File: src/rtl/tlb_op_ctrl.sv
// tlb_op_ctrl: sequences one MIPS-style TLB instruction (TLBP/TLBR/TLBWI/TLBWR)
// offered from writeback. It waits for outstanding memory traffic to drain, then
// either probes the TLB or issues a one-cycle read/write strobe to CP0. It finishes
// by requesting a refetch from the instruction after the TLB op.
// All strobes are registered: each one is computed from the next state, so it is
// high exactly during the cycle the FSM spends in the matching state.
module tlb_op_ctrl #(
  parameter int TLBNUM       = 16,
  parameter int TLBNUM_WIDTH = $clog2(TLBNUM)
) (
  input  logic                    clk,
  input  logic                    reset,
  input  logic                    op_valid,
  input  logic [1:0]              op_type,
  input  logic [31:0]             op_pc,
  output logic                    op_ready,
  input  logic                    flush,
  input  logic                    mem_busy,
  input  logic [18:0]             entry_hi_vpn2,
  input  logic [7:0]              entry_hi_asid,
  output logic                    s_valid,
  output logic [18:0]             s_vpn2,
  output logic [7:0]              s_asid,
  input  logic                    s_found,
  input  logic [TLBNUM_WIDTH-1:0] s_index,
  output logic                    tlbp,
  output logic [TLBNUM_WIDTH:0]   tlbp_result,
  output logic                    tlbr,
  output logic                    we,
  output logic                    tlbwr,
  output logic                    refetch,
  output logic [31:0]             refetch_pc,
  output logic                    busy
);

  localparam logic [1:0] OP_TLBP  = 2'b00;
  localparam logic [1:0] OP_TLBR  = 2'b01;
  localparam logic [1:0] OP_TLBWR = 2'b11;

  typedef enum logic [2:0] {
    ST_IDLE    = 3'd0,
    ST_DRAIN   = 3'd1,
    ST_PROBE   = 3'd2,
    ST_RESULT  = 3'd3,
    ST_COMMIT  = 3'd4,
    ST_REFETCH = 3'd5
  } state_t;

  state_t                  r_state;
  state_t                  w_next;
  logic [1:0]              r_op_type;
  logic [31:0]             r_op_pc;
  logic                    r_op_ready;
  logic                    r_busy;
  logic                    r_s_valid;
  logic                    r_tlbp;
  logic                    r_tlbr;
  logic                    r_we;
  logic                    r_tlbwr;
  logic                    r_refetch;
  logic [31:0]             r_refetch_pc;
  logic [TLBNUM_WIDTH:0]   r_tlbp_result;
  logic                    w_accept;
  logic [TLBNUM_WIDTH:0]   w_probe_result;

  // An op is taken only in IDLE and only when it is not being cancelled.
  assign w_accept       = (r_state == ST_IDLE) && op_valid && !flush;
  // TLB search result arrives during RESULT; top bit flags a miss.
  assign w_probe_result = {~s_found, s_index};

  // Next-state logic: drain memory, then probe or commit, then refetch.
  always_comb begin
    w_next = r_state;
    case (r_state)
      ST_IDLE: begin
        if (w_accept) begin
          w_next = ST_DRAIN;
        end else begin
          w_next = ST_IDLE;
        end
      end
      ST_DRAIN: begin
        if (flush) begin
          w_next = ST_IDLE;
        end else if (!mem_busy) begin
          if (r_op_type == OP_TLBP) begin
            w_next = ST_PROBE;
          end else begin
            w_next = ST_COMMIT;
          end
        end else begin
          w_next = ST_DRAIN;
        end
      end
      ST_PROBE: begin
        if (flush) begin
          w_next = ST_IDLE;
        end else begin
          w_next = ST_RESULT;
        end
      end
      // Once the op reaches RESULT/COMMIT it has committed; flush is ignored.
      ST_RESULT:  w_next = ST_REFETCH;
      ST_COMMIT:  w_next = ST_REFETCH;
      ST_REFETCH: w_next = ST_IDLE;
      default:    w_next = ST_IDLE;
    endcase
  end

  // State register plus registered strobes decoded from the next state.
  always_ff @(posedge clk) begin
    if (reset) begin
      r_state    <= ST_IDLE;
      r_op_ready <= 1'b1;
      r_busy     <= 1'b0;
      r_s_valid  <= 1'b0;
      r_tlbp     <= 1'b0;
      r_tlbr     <= 1'b0;
      r_we       <= 1'b0;
      r_tlbwr    <= 1'b0;
      r_refetch  <= 1'b0;
    end else begin
      r_state    <= w_next;
      r_op_ready <= (w_next == ST_IDLE);
      r_busy     <= (w_next != ST_IDLE);
      r_s_valid  <= (w_next == ST_PROBE);
      r_tlbp     <= (w_next == ST_RESULT);
      r_tlbr     <= (w_next == ST_COMMIT) && (r_op_type == OP_TLBR);
      r_we       <= (w_next == ST_COMMIT) && r_op_type[1];
      r_tlbwr    <= (w_next == ST_COMMIT) && (r_op_type == OP_TLBWR);
      r_refetch  <= (w_next == ST_REFETCH);
    end
  end

  // Latch the accepted op so later inputs cannot disturb it.
  always_ff @(posedge clk) begin
    if (reset) begin
      r_op_type <= 2'b00;
      r_op_pc   <= 32'h0000_0000;
    end else if (w_accept) begin
      r_op_type <= op_type;
      r_op_pc   <= op_pc;
    end else begin
      r_op_type <= r_op_type;
      r_op_pc   <= r_op_pc;
    end
  end

  // Keep the probe result for CP0 until the next probe completes.
  always_ff @(posedge clk) begin
    if (reset) begin
      r_tlbp_result <= '0;
    end else if (r_state == ST_RESULT) begin
      r_tlbp_result <= w_probe_result;
    end else begin
      r_tlbp_result <= r_tlbp_result;
    end
  end

  // Restart address is loaded on entry to REFETCH and held afterwards.
  always_ff @(posedge clk) begin
    if (reset) begin
      r_refetch_pc <= 32'h0000_0000;
    end else if (w_next == ST_REFETCH) begin
      r_refetch_pc <= r_op_pc + 32'd4;
    end else begin
      r_refetch_pc <= r_refetch_pc;
    end
  end

  assign op_ready    = r_op_ready;
  assign busy        = r_busy;
  assign s_valid     = r_s_valid;
  assign s_vpn2      = entry_hi_vpn2;
  assign s_asid      = entry_hi_asid;
  assign tlbp        = r_tlbp;
  // During RESULT the fresh search outcome is forwarded so it lines up with tlbp.
  assign tlbp_result = (r_state == ST_RESULT) ? w_probe_result : r_tlbp_result;
  assign tlbr        = r_tlbr;
  assign we          = r_we;
  assign tlbwr       = r_tlbwr;
  assign refetch     = r_refetch;
  assign refetch_pc  = r_refetch_pc;

endmodule

File: config.mk
export PLATFORM = ihp-sg13g2
export DESIGN_NAME = tlb_op_ctrl
export DESIGN_NICKNAME = d
export VERILOG_FILES = /design/src/rtl/tlb_op_ctrl.sv
export SDC_FILE = /design/constraint.sdc
export NUM_CORES = 1
export LEC_CHECK = 0
export BUFFER_PORTS_ARGS = -buffer_cell sg13g2_buf_2
export CELL_PAD_IN_SITES_DETAIL_PLACEMENT = 1
export CELL_PAD_IN_SITES_GLOBAL_PLACEMENT = 2
export CORE_MARGIN = 35
export CORE_UTILIZATION = 35
export CTS_BUF_LIST = sg13g2_buf_16
export DETAILED_ROUTE_END_ITERATION = 6
export PLACE_DENSITY_LB_ADDON = 0.25
export SLEW_MARGIN = 5
export SYNTH_ARGS = -nofsm -noshare
export SYNTH_HDL_FRONTEND = slang
export SYNTH_SLANG_ARGS = --single-unit
export TNS_END_PERCENT = 10
File: constraint.sdc
create_clock -name clk -period 2.2 [get_ports clk]
set_input_delay 0.33 -clock clk [delete_from_list [all_inputs] [get_ports clk]]
set_output_delay 0.33 -clock clk [all_outputs]
set_load 0.02 [all_outputs]
==> results by stage, run 1 <==
Run status:
- The run finished, with violations left.
- The final reports fail on fanout limit.

Global route:
- The initial antenna violation count is 0.
- The residual overflow from global routing is 0.
- The pin count of the biggest net entering global routing is 17.
- The first-pass GRT wire length is 25160 µm.
- The number of global-route vias before repair was 3587.
- In the global route stage, overall resource usage came out at 0.04940.

Die:
- The design received a total of 0 well taps at floorplan.
- The total area inside the core boundary comes to 20070 µm².
- Row generation in the floorplan step produced 37 rows.
- The initial utilization of the core area, before any placement, comes to 0.3601.
- In this run the count of I/O pins placed on the die edge is 143.
- Measured along the y axis, the die boundary spans 213.7 µm.
- The floorplan step set the die width to 213.7 µm.
- The full die area is 45670 µm².

Worst setup path:
- Traced cell by cell, the critical path runs through nand3b_1 -> o21ai_1 -> buf_1 -> buf_1 -> buf_1 -> o21ai_1 -> a21oi_1.
- The slowest stage of the critical path is the nand3b_1 cell.
- The register-to-register setup slack is 0.45 ns.
- The arrival time at the worst endpoint is 1.85 ns.
- The dominant cell type by count on the critical path is buf_1.
- The worst setup path is launched from a flip-flop.
- The largest fanout on the critical path is 8.
- The critical path class is flip-flop to flip-flop.
- The critical path required time is 2.29 ns.
- The largest stage delay on the critical path is 0.33 ns.
- STA classifies the critical path endpoint as a flip-flop.

Clock tree:
- The CTS tree is built.
- The number of levels the H-tree was split into is 4.
- The buffer cell driving the clock tree root is buf_16.
- Clock latency on the worst-skew pair, taken at its later pin, is 0.22 ns.
- The number of buffers added for setup after CTS is 0.
- The clock tree buffer depth is 2.
- The post-CTS resize count is 0.
- The cts-stage hold buffer count is 0.
- The clock-pin slew on the worst setup and hold paths is 0.02 ns.
- The TritonCTS buffer count is 17.
- The number of sinks driven by the clock tree is 82.

Routing:
- The total iterations of the first detailed-routing run is 4.
- The detailed-route vias per instance is 5.184.
- In the routed design, unresolved DRC markers number 0.
- Summed over all layers, the routed wires come to 16660 µm.
- The count of routing violations after the opening detailed-route iteration is 87.
- The total number of vias is 3188.
- After detailed routing, the average wire length per cell comes to 27.09 µm.
- The count of antenna-violating nets left after detailed routing is 0.

Finish:
- The count of placed standard cells in the final layout, fillers left out is 615.
- The layout has 1392 filler cells.
- The net count of the finished layout is 674.
- The relative area change from synthesis to final layout is 28.54%.
- Summing all non-filler instances in the final layout gives an area of 9292 µm².
- The number of antenna diodes in the final layout is 0.
- In the final layout, the share of cells above drive strength 1 is 0.1740.

Timing:
- Setup repair after global routing left no endpoint under its margin.
- The fmax is 570.5 MHz.
- The sum of negative setup slack is 0 ns.
- The number of max-fanout violations in the final report is 1.
- Clock skew on the completed layout was measured at 0.01020 ns.
- The number of pins with negative max-slew slack in the final report is 0.
- Final hold analysis gives a worst-case slack of 0.2837 ns.
- The worst setup margin is 0.4473 ns.
- The post-route clock period utilization is 0.7967.
- The count of final hold-check violations is 0.
- At the pin with the least slew margin, the transition time is 0.4342 ns.
- The smallest clock period supported by the final layout is computed as 1.753 ns.
- The total of endpoints with negative setup slack in the final report is 0.
- The relative slew slack is 0.8268.

Logic synthesis:
- For this run, the number of Yosys warnings is 1.
- Each instance of the synthesized netlist takes up on average 16.58 µm².
- The number of distinct library cells after synthesis is 28.
- The compound-cell area share of the yosys netlist is 0.1122.
- The simple-gate share of the synthesized area is 0.2061.
- The library cell with the largest summed area after synthesis is dfrbpq_1.
- Synthesis produced 436 cells.
- The xor/xnor cell area share of the yosys netlist is 0.05422.
- The portion of netlist area occupied by mux cells is 0.01255.
- By area the synthesized netlist is led by dfrbpq_1 (56%), nand2_1 (9.3%), a21oi_1 (6.9%).
- After synthesis the netlist holds a flip-flop and latch count of 82.
- Of the post-synthesis cell area, the dominant cell type holds 0.5557.
- The sequential area share after synthesis is 0.5557.
- The cell area after technology mapping is 7229 µm².
- The largest family of logic cells by synthesized area is simple AND/OR/NAND/NOR gates.

Place:
- The worst setup timing slack at the placement stage is 0.4551 ns.
- Buffers placed on the I/O ports in this run total 88.
- Including well taps, the total number of placed cells is 584.
- Detailed placement finished with a half-perimeter wire length of 13580 µm.
- Summing all placed instances gives a cell area of 8444 µm².
- The final RePlAce weighted congestion is 0.5268.

Pwr:
- The combinational group share of total power is 0.037.
- The leakage power figure is 666.9 nW.
- The share of power burned in the clock network is 0.423.
- The total power per unit cell area is 416.6 nW/µm².
- The internal power of the cells totals 0.003257 W.
- Of the total power, registers draw 0.541.
- The switching part of the total power is 0.1584.
- The peak supply drop is 20.46 mV.
- Summed over all nets, the switching power comes to 0.0006132 W.

Hold path:
- The worst hold path belongs to the class flip-flop to flip-flop.

Flow run:
- Max-cap violations in this run came to 0.
[sequential cells by signal, summed over array words and instances, names as in the netlist]
signal,flops
r_tlbp_result,5
tlbp,1
r_state,3
tlbwr,1
r_op_type,2
refetch_pc,32
r_op_pc,32
op_ready,1
we,1
busy,1
tlbr,1
s_valid,1
refetch,1
[critical path: cells and delay by family (launching register included)]
family,cells,cell delay [ns]
AO/OA/AOI/OAI,3,0.46
buffers and inverters,3,0.58
AND/OR/NAND/NOR,1,0.33
flip-flops,1,0.25
[placed cells by master (no fill, tap or decap), types with 4 or more instances in the layout]
| cell | Yosys | final |
|---|---|---|
| a21oi_1 | 55 | 55 |
| and2_1 | 12 | 12 |
| and4_1 | 7 | 7 |
| buf_1 | 49 | 30 |
| buf_16 | 0 | 17 |
| buf_2 | 1 | 88 |
| dfrbpq_1 | 82 | 82 |
| inv_1 | 6 | 20 |
| mux2_1 | 5 | 5 |
| nand2_1 | 93 | 93 |
| nand2b_1 | 4 | 4 |
| nand3_1 | 7 | 7 |
| nand4_1 | 9 | 9 |
| nor2_1 | 20 | 20 |
| nor2b_1 | 5 | 5 |
| nor3_1 | 8 | 8 |
| o21ai_1 | 29 | 29 |
| tiehi | 1 | 82 |
| xnor2_1 | 12 | 12 |
| xor2_1 | 15 | 15 |
[final cells by class]
type / count / area [µm²] / share of cell area
Timing Repair Buffer: 118 / 1016 / 0.1094
Clock buffer: 17 / 771.1 / 0.08299
Inverter: 6 / 32.66 / 0.003515
Multi-Input combinational cell: 296 / 2783 / 0.2996
Clock inverter: 14 / 76.20 / 0.008202
Sequential cell: 82 / 4017 / 0.4323
Tie cell: 82 / 595.1 / 0.06405
[power groups by stage]
stage          logic [W]  registers (W)  clock network (W)
6_report        0.000143        0.00209            0.00164
5_1_grt         0.000165        0.00210            0.00172
4_1_cts         0.000144        0.00209            0.00167
3_5_place_dp    0.000143        0.00211                  0
3_3_place_gp    0.000140        0.00211                  0
2_1_floorplan   0.000104        0.00211                  0
[stage by stage]
stage                       util  power [W]
after global routing      0.4629   0.003976
after global placement    0.4207   0.002247
after floorplan                -   0.002210
after detailed placement  0.4207   0.002251
final                     0.4629   0.003871
after CTS                 0.4629   0.003904
[metal layers]
metal / routed length, µm / GRT usage
Metal3: 7369 / 0.07945
Metal2: 9065 / 0.1219
Metal5: 0 / 0
Metal4: 228 / 0.0006679
[synth_stat cells (all sizes together)]
cell / n
a21o: 3
a21oi: 55
a22oi: 1
and2: 12
and3: 3
and4: 7
buf: 51
dfrbpq: 82
inv: 6
mux2: 5
nand2: 93
nand2b: 4
nand3: 7
nand3b: 2
nand4: 9
nor2: 20
nor2b: 5
nor3: 9
nor4: 4
o21ai: 29
or2: 1
tiehi: 1
xnor2: 12
xor2: 15
[logic make-up after synthesis]
kind of cell	after synthesis
and+or+nand+nor	176
AOI/OAI and AO/OA	88
DFF	82
buffers and inverters	57
xor gates and xnor gates	27
muxes	5
other	1
[worst paths after layout]
| path | start | to | depth (start not counted) |
|---|---|---|---|
| worst max-delay path | r_state[0] | refetch_pc[18] | 7 |
| worst min-delay path | refetch_pc[30] | refetch_pc[30] | 2 |
| worst max register to register | r_state[0] | refetch_pc[18] | 7 |
| worst min register to register | refetch_pc[30] | refetch_pc[30] | 2 |
Power figures use the tool's default switching activity.
==> inputs of run 2 (changes only) <==
CORE_UTILIZATION = 33   (was 35)
clock period = 1.71 ns   (was 2.2 ns; I/O delays follow)
==> run 2 against run 1 <==
- the flow still finishes with violations (fanout limit)
- hold slack worse by 0.081 ns
- maximum frequency up 17%
- cell count up 0.49%
- sequential power up 29%
- clock power up 29%
- sequential share of layout area down 0.13 points
- clock skew up 0.015 ns
- first-iteration DRC count up 5.7%
- routed wire length up 1.1%
==> results by stage, run 2 (synthesized netlist as in run 1, its figures left out) <==
Worst setup path:
- The register-to-register setup slack is 0.21 ns (was 0.45 ns).
- The master of the slowest instance on the critical path is nor3_2 (was nand3b_1).
- The largest stage delay on the critical path is 0.29 ns (was 0.33 ns).
- The largest delay contributor family on the critical path was simple AND/OR/NAND/NOR gates (was buffers and inverters).
- The worst path buffer plus inverter count is 1 (was 3).
- The critical path class is flip-flop to flip-flop (unchanged).
- The dominant cell type by count on the critical path was nand4_1 (was buf_1).
- The depth of the worst register-to-register path is 6 (was 7).
- Critical path cell sequence: nand4_1 -> nor3_2 -> buf_1 -> nand4_1 -> xor2_1 -> a21oi_1 (was nand3b_1 -> o21ai_1 -> buf_1 -> buf_1 -> buf_1 -> o21ai_1 -> a21oi_1).
- The arrival time at the worst endpoint is 1.60 ns (was 1.85 ns).
- The critical path required time is 1.81 ns (was 2.29 ns).
- The critical path startpoint category is a flip-flop (unchanged).
- The total number of cells along the worst setup path is 6 (was 7).
- The kind of end point of the critical path is a flip-flop (unchanged).
- The largest fanout on the critical path was 7 (was 8).

Global route:
- The number of global-route vias before repair is 3583 (was 3587).
- The first-pass GRT wire length is 24960 µm (was 25160 µm).
- The residual overflow from global routing is 0 (unchanged).
- The pin count of the biggest net entering global routing is 17 (unchanged).
- The initial antenna violation count is 0 (unchanged).
- The global router's overall resource usage was 0.04712 (was 0.04940).

Pwr:
- The peak supply drop is 6.588 mV (was 20.46 mV).
- The leakage power figure came to 733.6 nW (was 666.9 nW).
- The total power per unit cell area was 535.0 nW/µm² (was 416.6 nW/µm²).
- The combinational group share of total power came to 0.037 (about the same).
- The share of power burned in the clock network is 0.423 (about the same).
- The net switching power of the design is 0.0007947 W (was 0.0006132 W).
- The sequential group share of total power came to 0.540 (was 0.541).
- The total power draw is 0.004986 W (was 0.003871 W).
- The design internal power came to 0.004190 W (was 0.003257 W).
- The switching part of the total power came to 0.1594 (was 0.1584).

Clock tree:
- The clock-pin slew on the worst setup and hold paths was 0.03 ns (was 0.02 ns).
- The number of buffers added for setup after CTS is 0 (unchanged).
- The number of sinks driven by the clock tree came to 82 (unchanged).
- The post-CTS resize count is 0 (unchanged).
- The TritonCTS buffer count is 17 (unchanged).
- The clock tree buffer depth came to 2 (unchanged).
- The cts-stage hold buffer count is 0 (unchanged).
- The buffer cell driving the clock tree root is buf_16 (unchanged).
- The latest clock arrival within the worst-skew pair was 0.23 ns (was 0.22 ns).
- The number of levels the H-tree was split into is 4 (unchanged).
- The CTS tree is built (unchanged).

Die:
- The number of rows in the core area is 38 (was 37).
- The die boundary height is 218 µm (was 213.7 µm).
- The effective utilization at floorplan was 0.3404 (was 0.3601).
- The count of inserted tapcells came to 0 (unchanged).
- The placeable core area is 21240 µm² (was 20070 µm²).
- The number of placed I/O pins is 143 (unchanged).
- The width of the die came to 218 µm (was 213.7 µm).
- The full die area is 47520 µm² (was 45670 µm²).

Place:
- The instance area after placement came to 8471 µm² (was 8444 µm²).
- The half-perimeter wire length after placement is 13660 µm (was 13580 µm).
- The final RePlAce weighted congestion came to 0.5109 (was 0.5268).
- The worst setup timing slack at the placement stage came to 0.2371 ns (was 0.4551 ns).
- The count of buffers from port buffering is 88 (unchanged).

Timing:
- The setup skew after layout was 0.02518 ns (was 0.01020 ns).
- The number of pins with negative max-slew slack in the final report is 0 (unchanged).
- The count of final hold-check violations is 0 (unchanged).
- The slew at the pin closest to its max-slew limit is 0.4247 ns (was 0.4342 ns).
- Unrepaired setup endpoints after global routing: no (unchanged).
- The total of endpoints with negative setup slack in the final report is 0 (unchanged).
- The number of max-fanout violations in the final report is 1 (unchanged).
- The worst setup margin is 0.2063 ns (was 0.4473 ns).
- The fmax came to 665.0 MHz (was 570.5 MHz).
- The sum of negative setup slack is 0 ns (unchanged).
- The final critical path time including I/O delays and setup came to 1.504 ns (was 1.753 ns).
- The relative slew slack came to 0.8306 (was 0.8268).
- The post-route clock period utilization came to 0.8794 (was 0.7967).
- The worst hold margin was 0.2026 ns (was 0.2837 ns).

Routing:
- The total iterations of the first detailed-routing run came to 4 (unchanged).
- The wire length per cell after detailed routing is 27.27 µm (was 27.09 µm).
- The total number of vias came to 3262 (was 3188).
- The detailed-route vias per instance came to 5.278 (was 5.184).
- The count of routing violations after the opening detailed-route iteration is 92 (was 87).
- The final routed DRC violation total is 0 (unchanged).
- The count of antenna-violating nets left after detailed routing was 0 (unchanged).
- The final wirelength is 16850 µm (was 16660 µm).

Finish:
- The relative area change from synthesis to final layout was 28.92% (was 28.54%).
- The number of fillers in the final layout was 1505 (was 1392).
- The post-layout instance area is 9319 µm² (was 9292 µm²).
- Leading cell types in the layout, fill and taps excluded: nand2_1 (93), buf_2 (91), dfrbpq_1 (82), tiehi (82), a21oi_1 (55) (was nand2_1 (93), buf_2 (88), dfrbpq_1 (82), tiehi (82), a21oi_1 (55)).
- The net count of the finished layout is 677 (was 674).
- The flip-flop and latch area was 4017 µm² (unchanged).
- The most common library cell in the layout ignoring fill and taps is nand2_1 (unchanged).
- The multi-input gate area in the final layout is 2783 µm² (unchanged).
- The layout cell share with drive strength beyond 1 is 0.1780 (was 0.1740).
- The total inserted antenna cells came to 0 (unchanged).

Flow run:
- The total of max-cap violations was 0 (unchanged).

Run status:
- Failing checks: fanout limit (unchanged).
- Status: finished, violations left (unchanged).

Hold path:
- The number of instances on the worst hold path is 3 (was 2).
- The kind of path behind the tightest hold check is input pin to flip-flop (was flip-flop to flip-flop).
run 2: changes by cell type in the layout (fill, tap and decap cells not counted), sizes merged:
cell	before	now
buf	135	138
run 2: power groups by stage:
stage	Clock [W]	Sequential, W	Combinational, W
final	0.00211	0.00269	0.000186
after global routing	0.00225	0.00269	0.000212
after CTS	0.00216	0.00269	0.000187
after detailed placement	0	0.00271	0.000185
after global placement	0	0.00271	0.000183
after floorplan	0	0.00271	0.000134
run 2: worst paths after layout:
| path | endpoint | startpoint |
|---|---|---|
| setup / recovery | refetch_pc[22] | r_op_pc[3] |
| hold / removal | r_op_pc[31] | op_pc[31] |
| setup reg to reg | refetch_pc[22] | r_op_pc[3] |
| hold reg to reg | refetch_pc[29] | refetch_pc[29] |
run 2: layout make-up:
cell class	count	share of cell area
clock buffers	17	0.08275
clock inverters	14	0.008178
inverters	6	0.003505
multi-input cells	296	0.2987
flip-flops and latches	82	0.4311
tie cells	82	0.06386
repair buffers	121	0.1120
run 2: stage by stage:
stage                     instances    util
after floorplan                 517       -
after global routing            618  0.4388
after detailed placement        587  0.3989
after CTS                       618  0.4388
final                           618  0.4388
after global placement          587  0.3989
run 2: metal layers:
| metal | wire length, µm | part of all wire | GRT usage | vias up |
|---|---|---|---|---|
| Metal4 | 89 | 0.0053 | 0 | 2 |
| Metal2 | 9303 | 0.55 | 0.1150 | 1455 |
| Metal1 | - | - | - | 1775 |
| Metal5 | 7 | 0.00042 | 0 | - |
| Metal3 | 7452 | 0.44 | 0.07713 | 30 |
run 2: worst min-delay path, stage by stage:
cell,delay (ns)
buf_2,0.06
nand2_1,0.03
a21oi_1,0.05
==> inputs of run 3 (changes only) <==
CORE_ASPECT_RATIO = 1.75   (was not set)
RECOVER_POWER = 100   (was not set)
==> run 3 against run 2 <==
- the run still ends with fanout limit unresolved
- critical path depth did not move
- cell count stayed put
- setup slack better by 0.094 ns
- clock power barely moved
- core utilization is 0.98 points lower
- non-clock buffer count is the same
- first-iteration DRC count grew 6.5%
- power increased by 0.11%
- sequential share of layout area increased by 0.32 points
- clock-buffer cell count unchanged
- sequential power barely moved
- largest power group unchanged
- highest routed layer is now Metal4
==> results by stage, run 3 (synthesized netlist as in run 1, its figures left out) <==
Finish:
- The number of fillers in the final layout is 1533 (was 1505).
- The most common library cell in the layout ignoring fill and taps is nand2_1 (unchanged).
- Leading cell types in the layout, fill and taps excluded: nand2_1 (93), dfrbpq_1 (82), tiehi (82), buf_1 (76), a21oi_1 (55) (was nand2_1 (93), buf_2 (91), dfrbpq_1 (82), tiehi (82), a21oi_1 (55)).
- The relative area change from synthesis to final layout was 27.96% (was 28.92%).
- The total inserted antenna cells is 0 (unchanged).
- The flip-flop and latch area is 4017 µm² (unchanged).
- The net count of the finished layout is 677 (unchanged).
- The end-of-flow core utilization is 0.4290 (was 0.4388).
- The post-layout instance area is 9250 µm² (was 9319 µm²).
- The layout cell share with drive strength beyond 1 is 0.1036 (was 0.1780).
- The multi-input gate area in the final layout is 2783 µm² (unchanged).

Clock tree:
- The TritonCTS buffer count is 17 (unchanged).
- The cts-stage hold buffer count is 0 (unchanged).
- The CTS tree is built (unchanged).
- The number of buffers added for setup after CTS was 0 (unchanged).
- The post-CTS resize count is 0 (unchanged).
- The buffer cell driving the clock tree root is buf_16 (unchanged).
- The latest clock arrival within the worst-skew pair was 0.22 ns (was 0.23 ns).
- The number of sinks driven by the clock tree came to 82 (unchanged).
- The clock tree buffer depth came to 2 (unchanged).
- The clock-pin slew on the worst setup and hold paths is 0.02 ns (was 0.03 ns).
- The number of levels the H-tree was split into was 4 (unchanged).

Hold path:
- The kind of path behind the tightest hold check is input pin to flip-flop (unchanged).

Run status:
- Status: finished, violations left (unchanged).
- Failing checks: fanout limit (unchanged).

Timing:
- The setup skew after layout was 0.005821 ns (was 0.02518 ns).
- The count of final hold-check violations is 0 (unchanged).
- The number of max-fanout violations in the final report is 1 (unchanged).
- The number of pins with negative max-slew slack in the final report is 0 (unchanged).
- The relative slew slack is 0.8227 (was 0.8306).
- Unrepaired setup endpoints after global routing: no (unchanged).
- The sum of negative setup slack is 0 ns (unchanged).
- The final critical path time including I/O delays and setup came to 1.410 ns (was 1.504 ns).
- The total of endpoints with negative setup slack in the final report was 0 (unchanged).
- The fmax is 709.1 MHz (was 665.0 MHz).
- The worst setup margin came to 0.2998 ns (was 0.2063 ns).
- The slew at the pin closest to its max-slew limit is 0.4446 ns (was 0.4247 ns).
- The post-route clock period utilization was 0.8247 (was 0.8794).

Die:
- The effective utilization at floorplan came to 0.3353 (was 0.3404).
- The number of rows in the core area is 51 (was 38).
- The number of placed I/O pins is 143 (unchanged).
- The width of the die is 181.9 µm (was 218 µm).
- The die boundary height is 265.8 µm (was 218 µm).
- The placeable core area is 21560 µm² (was 21240 µm²).
- The count of inserted tapcells came to 0 (unchanged).
- The full die area is 48340 µm² (was 47520 µm²).

Pwr:
- The leakage power figure came to 756.2 nW (was 733.6 nW).
- The total power per unit cell area was 539.6 nW/µm² (was 535.0 nW/µm²).
- The total power draw came to 0.004991 W (was 0.004986 W).
- The peak supply drop is 6.263 mV (was 6.588 mV).

Worst setup path:
- The master of the slowest instance on the critical path was nor3_2 (unchanged).
- Critical path cell sequence: nand4_1 -> nor3_2 -> buf_1 -> nor2b_1 -> xnor2_1 -> a21oi_1 (was nand4_1 -> nor3_2 -> buf_1 -> nand4_1 -> xor2_1 -> a21oi_1).
- The critical path class was flip-flop to flip-flop (unchanged).
- The arrival time at the worst endpoint is 1.50 ns (was 1.60 ns).
- The largest fanout on the critical path was 7 (unchanged).
- The critical path startpoint category is a flip-flop (unchanged).
- The critical path required time is 1.80 ns (was 1.81 ns).
- The kind of end point of the critical path was a flip-flop (unchanged).
- The largest stage delay on the critical path is 0.25 ns (was 0.29 ns).

Place:
- The final RePlAce weighted congestion was 0.5155 (was 0.5109).
- The worst setup timing slack at the placement stage is 0.2968 ns (was 0.2371 ns).
- The count of buffers from port buffering came to 88 (unchanged).
- The instance area after placement is 8495 µm² (was 8471 µm²).
- The half-perimeter wire length after placement is 14610 µm (was 13660 µm).

Global route:
- The residual overflow from global routing was 0 (unchanged).
- The initial antenna violation count was 0 (unchanged).
- The global router's overall resource usage is 0.04969 (was 0.04712).
- The first-pass GRT wire length was 26220 µm (was 24960 µm).
- The number of global-route vias before repair was 3514 (was 3583).
- The pin count of the biggest net entering global routing came to 17 (unchanged).

Routing:
- The count of routing violations after the opening detailed-route iteration is 98 (was 92).
- The count of antenna-violating nets left after detailed routing is 0 (unchanged).
- The final wirelength was 17670 µm (was 16850 µm).
- The detailed-route vias per instance is 5.272 (was 5.278).
- The final routed DRC violation total is 0 (unchanged).
- The total iterations of the first detailed-routing run is 4 (unchanged).
- The total number of vias is 3258 (was 3262).
- The wire length per cell after detailed routing is 28.58 µm (was 27.27 µm).

Flow run:
- The total of max-cap violations was 0 (unchanged).
-- run 3: layout make-up --
type,instances,share of cell area
timing repair buffer,121,0.1053
tie,82,0.06434
clock buffer,17,0.08337
sequential,82,0.4343
multi-input combinational,296,0.3009
clock inverter,14,0.008239
inverter,6,0.003531
-- run 3: through the flow --
stage / std cells / hold WS [ns]
after global placement: 587 / 0.2791
after detailed placement: 587 / 0.2793
after floorplan: 517 / 0.2627
after CTS: 618 / 0.1887
final: 618 / 0.2126
after global routing: 618 / 0.1859
-- run 3: critical path: cells and delay by family, from the launching register on --
| family | cells | cell delay, ns |
|---|---|---|
| compound gates | 1 | 0.09 |
| xor+xnor | 1 | 0.14 |
| buf+inv | 1 | 0.21 |
| flops | 1 | 0.23 |
| simple gates | 3 | 0.63 |
-- run 3: final timing paths --
kind                  start             end  slack [ns]  cells past startpoint
max reg2reg      r_op_pc[6]  refetch_pc[27]        0.30                      6
min reg2reg  refetch_pc[29]  refetch_pc[29]        0.28                      2
max              r_op_pc[6]  refetch_pc[27]        0.30                      6
min               op_pc[13]     r_op_pc[13]        0.21                      3
-- run 3: per-layer routing --
| layer | GRT usage | wire, µm | up-vias |
|---|---|---|---|
| Metal4 | 0.001735 | 150 | 0 |
| Metal3 | 0.07145 | 7212 | 22 |
| Metal1 | - | - | 1773 |
| Metal5 | 0 | 0 | - |
| Metal2 | 0.1328 | 10300 | 1463 |
-- run 3: power breakdown --
| part | switching (W) | internal (W) | total [W] |
|---|---|---|---|
| clock network | 0.000651 | 0.00146 | 0.00211 |
| registers | 0.0000343 | 0.00266 | 0.00269 |
| logic | 0.000114 | 0.0000736 | 0.000188 |
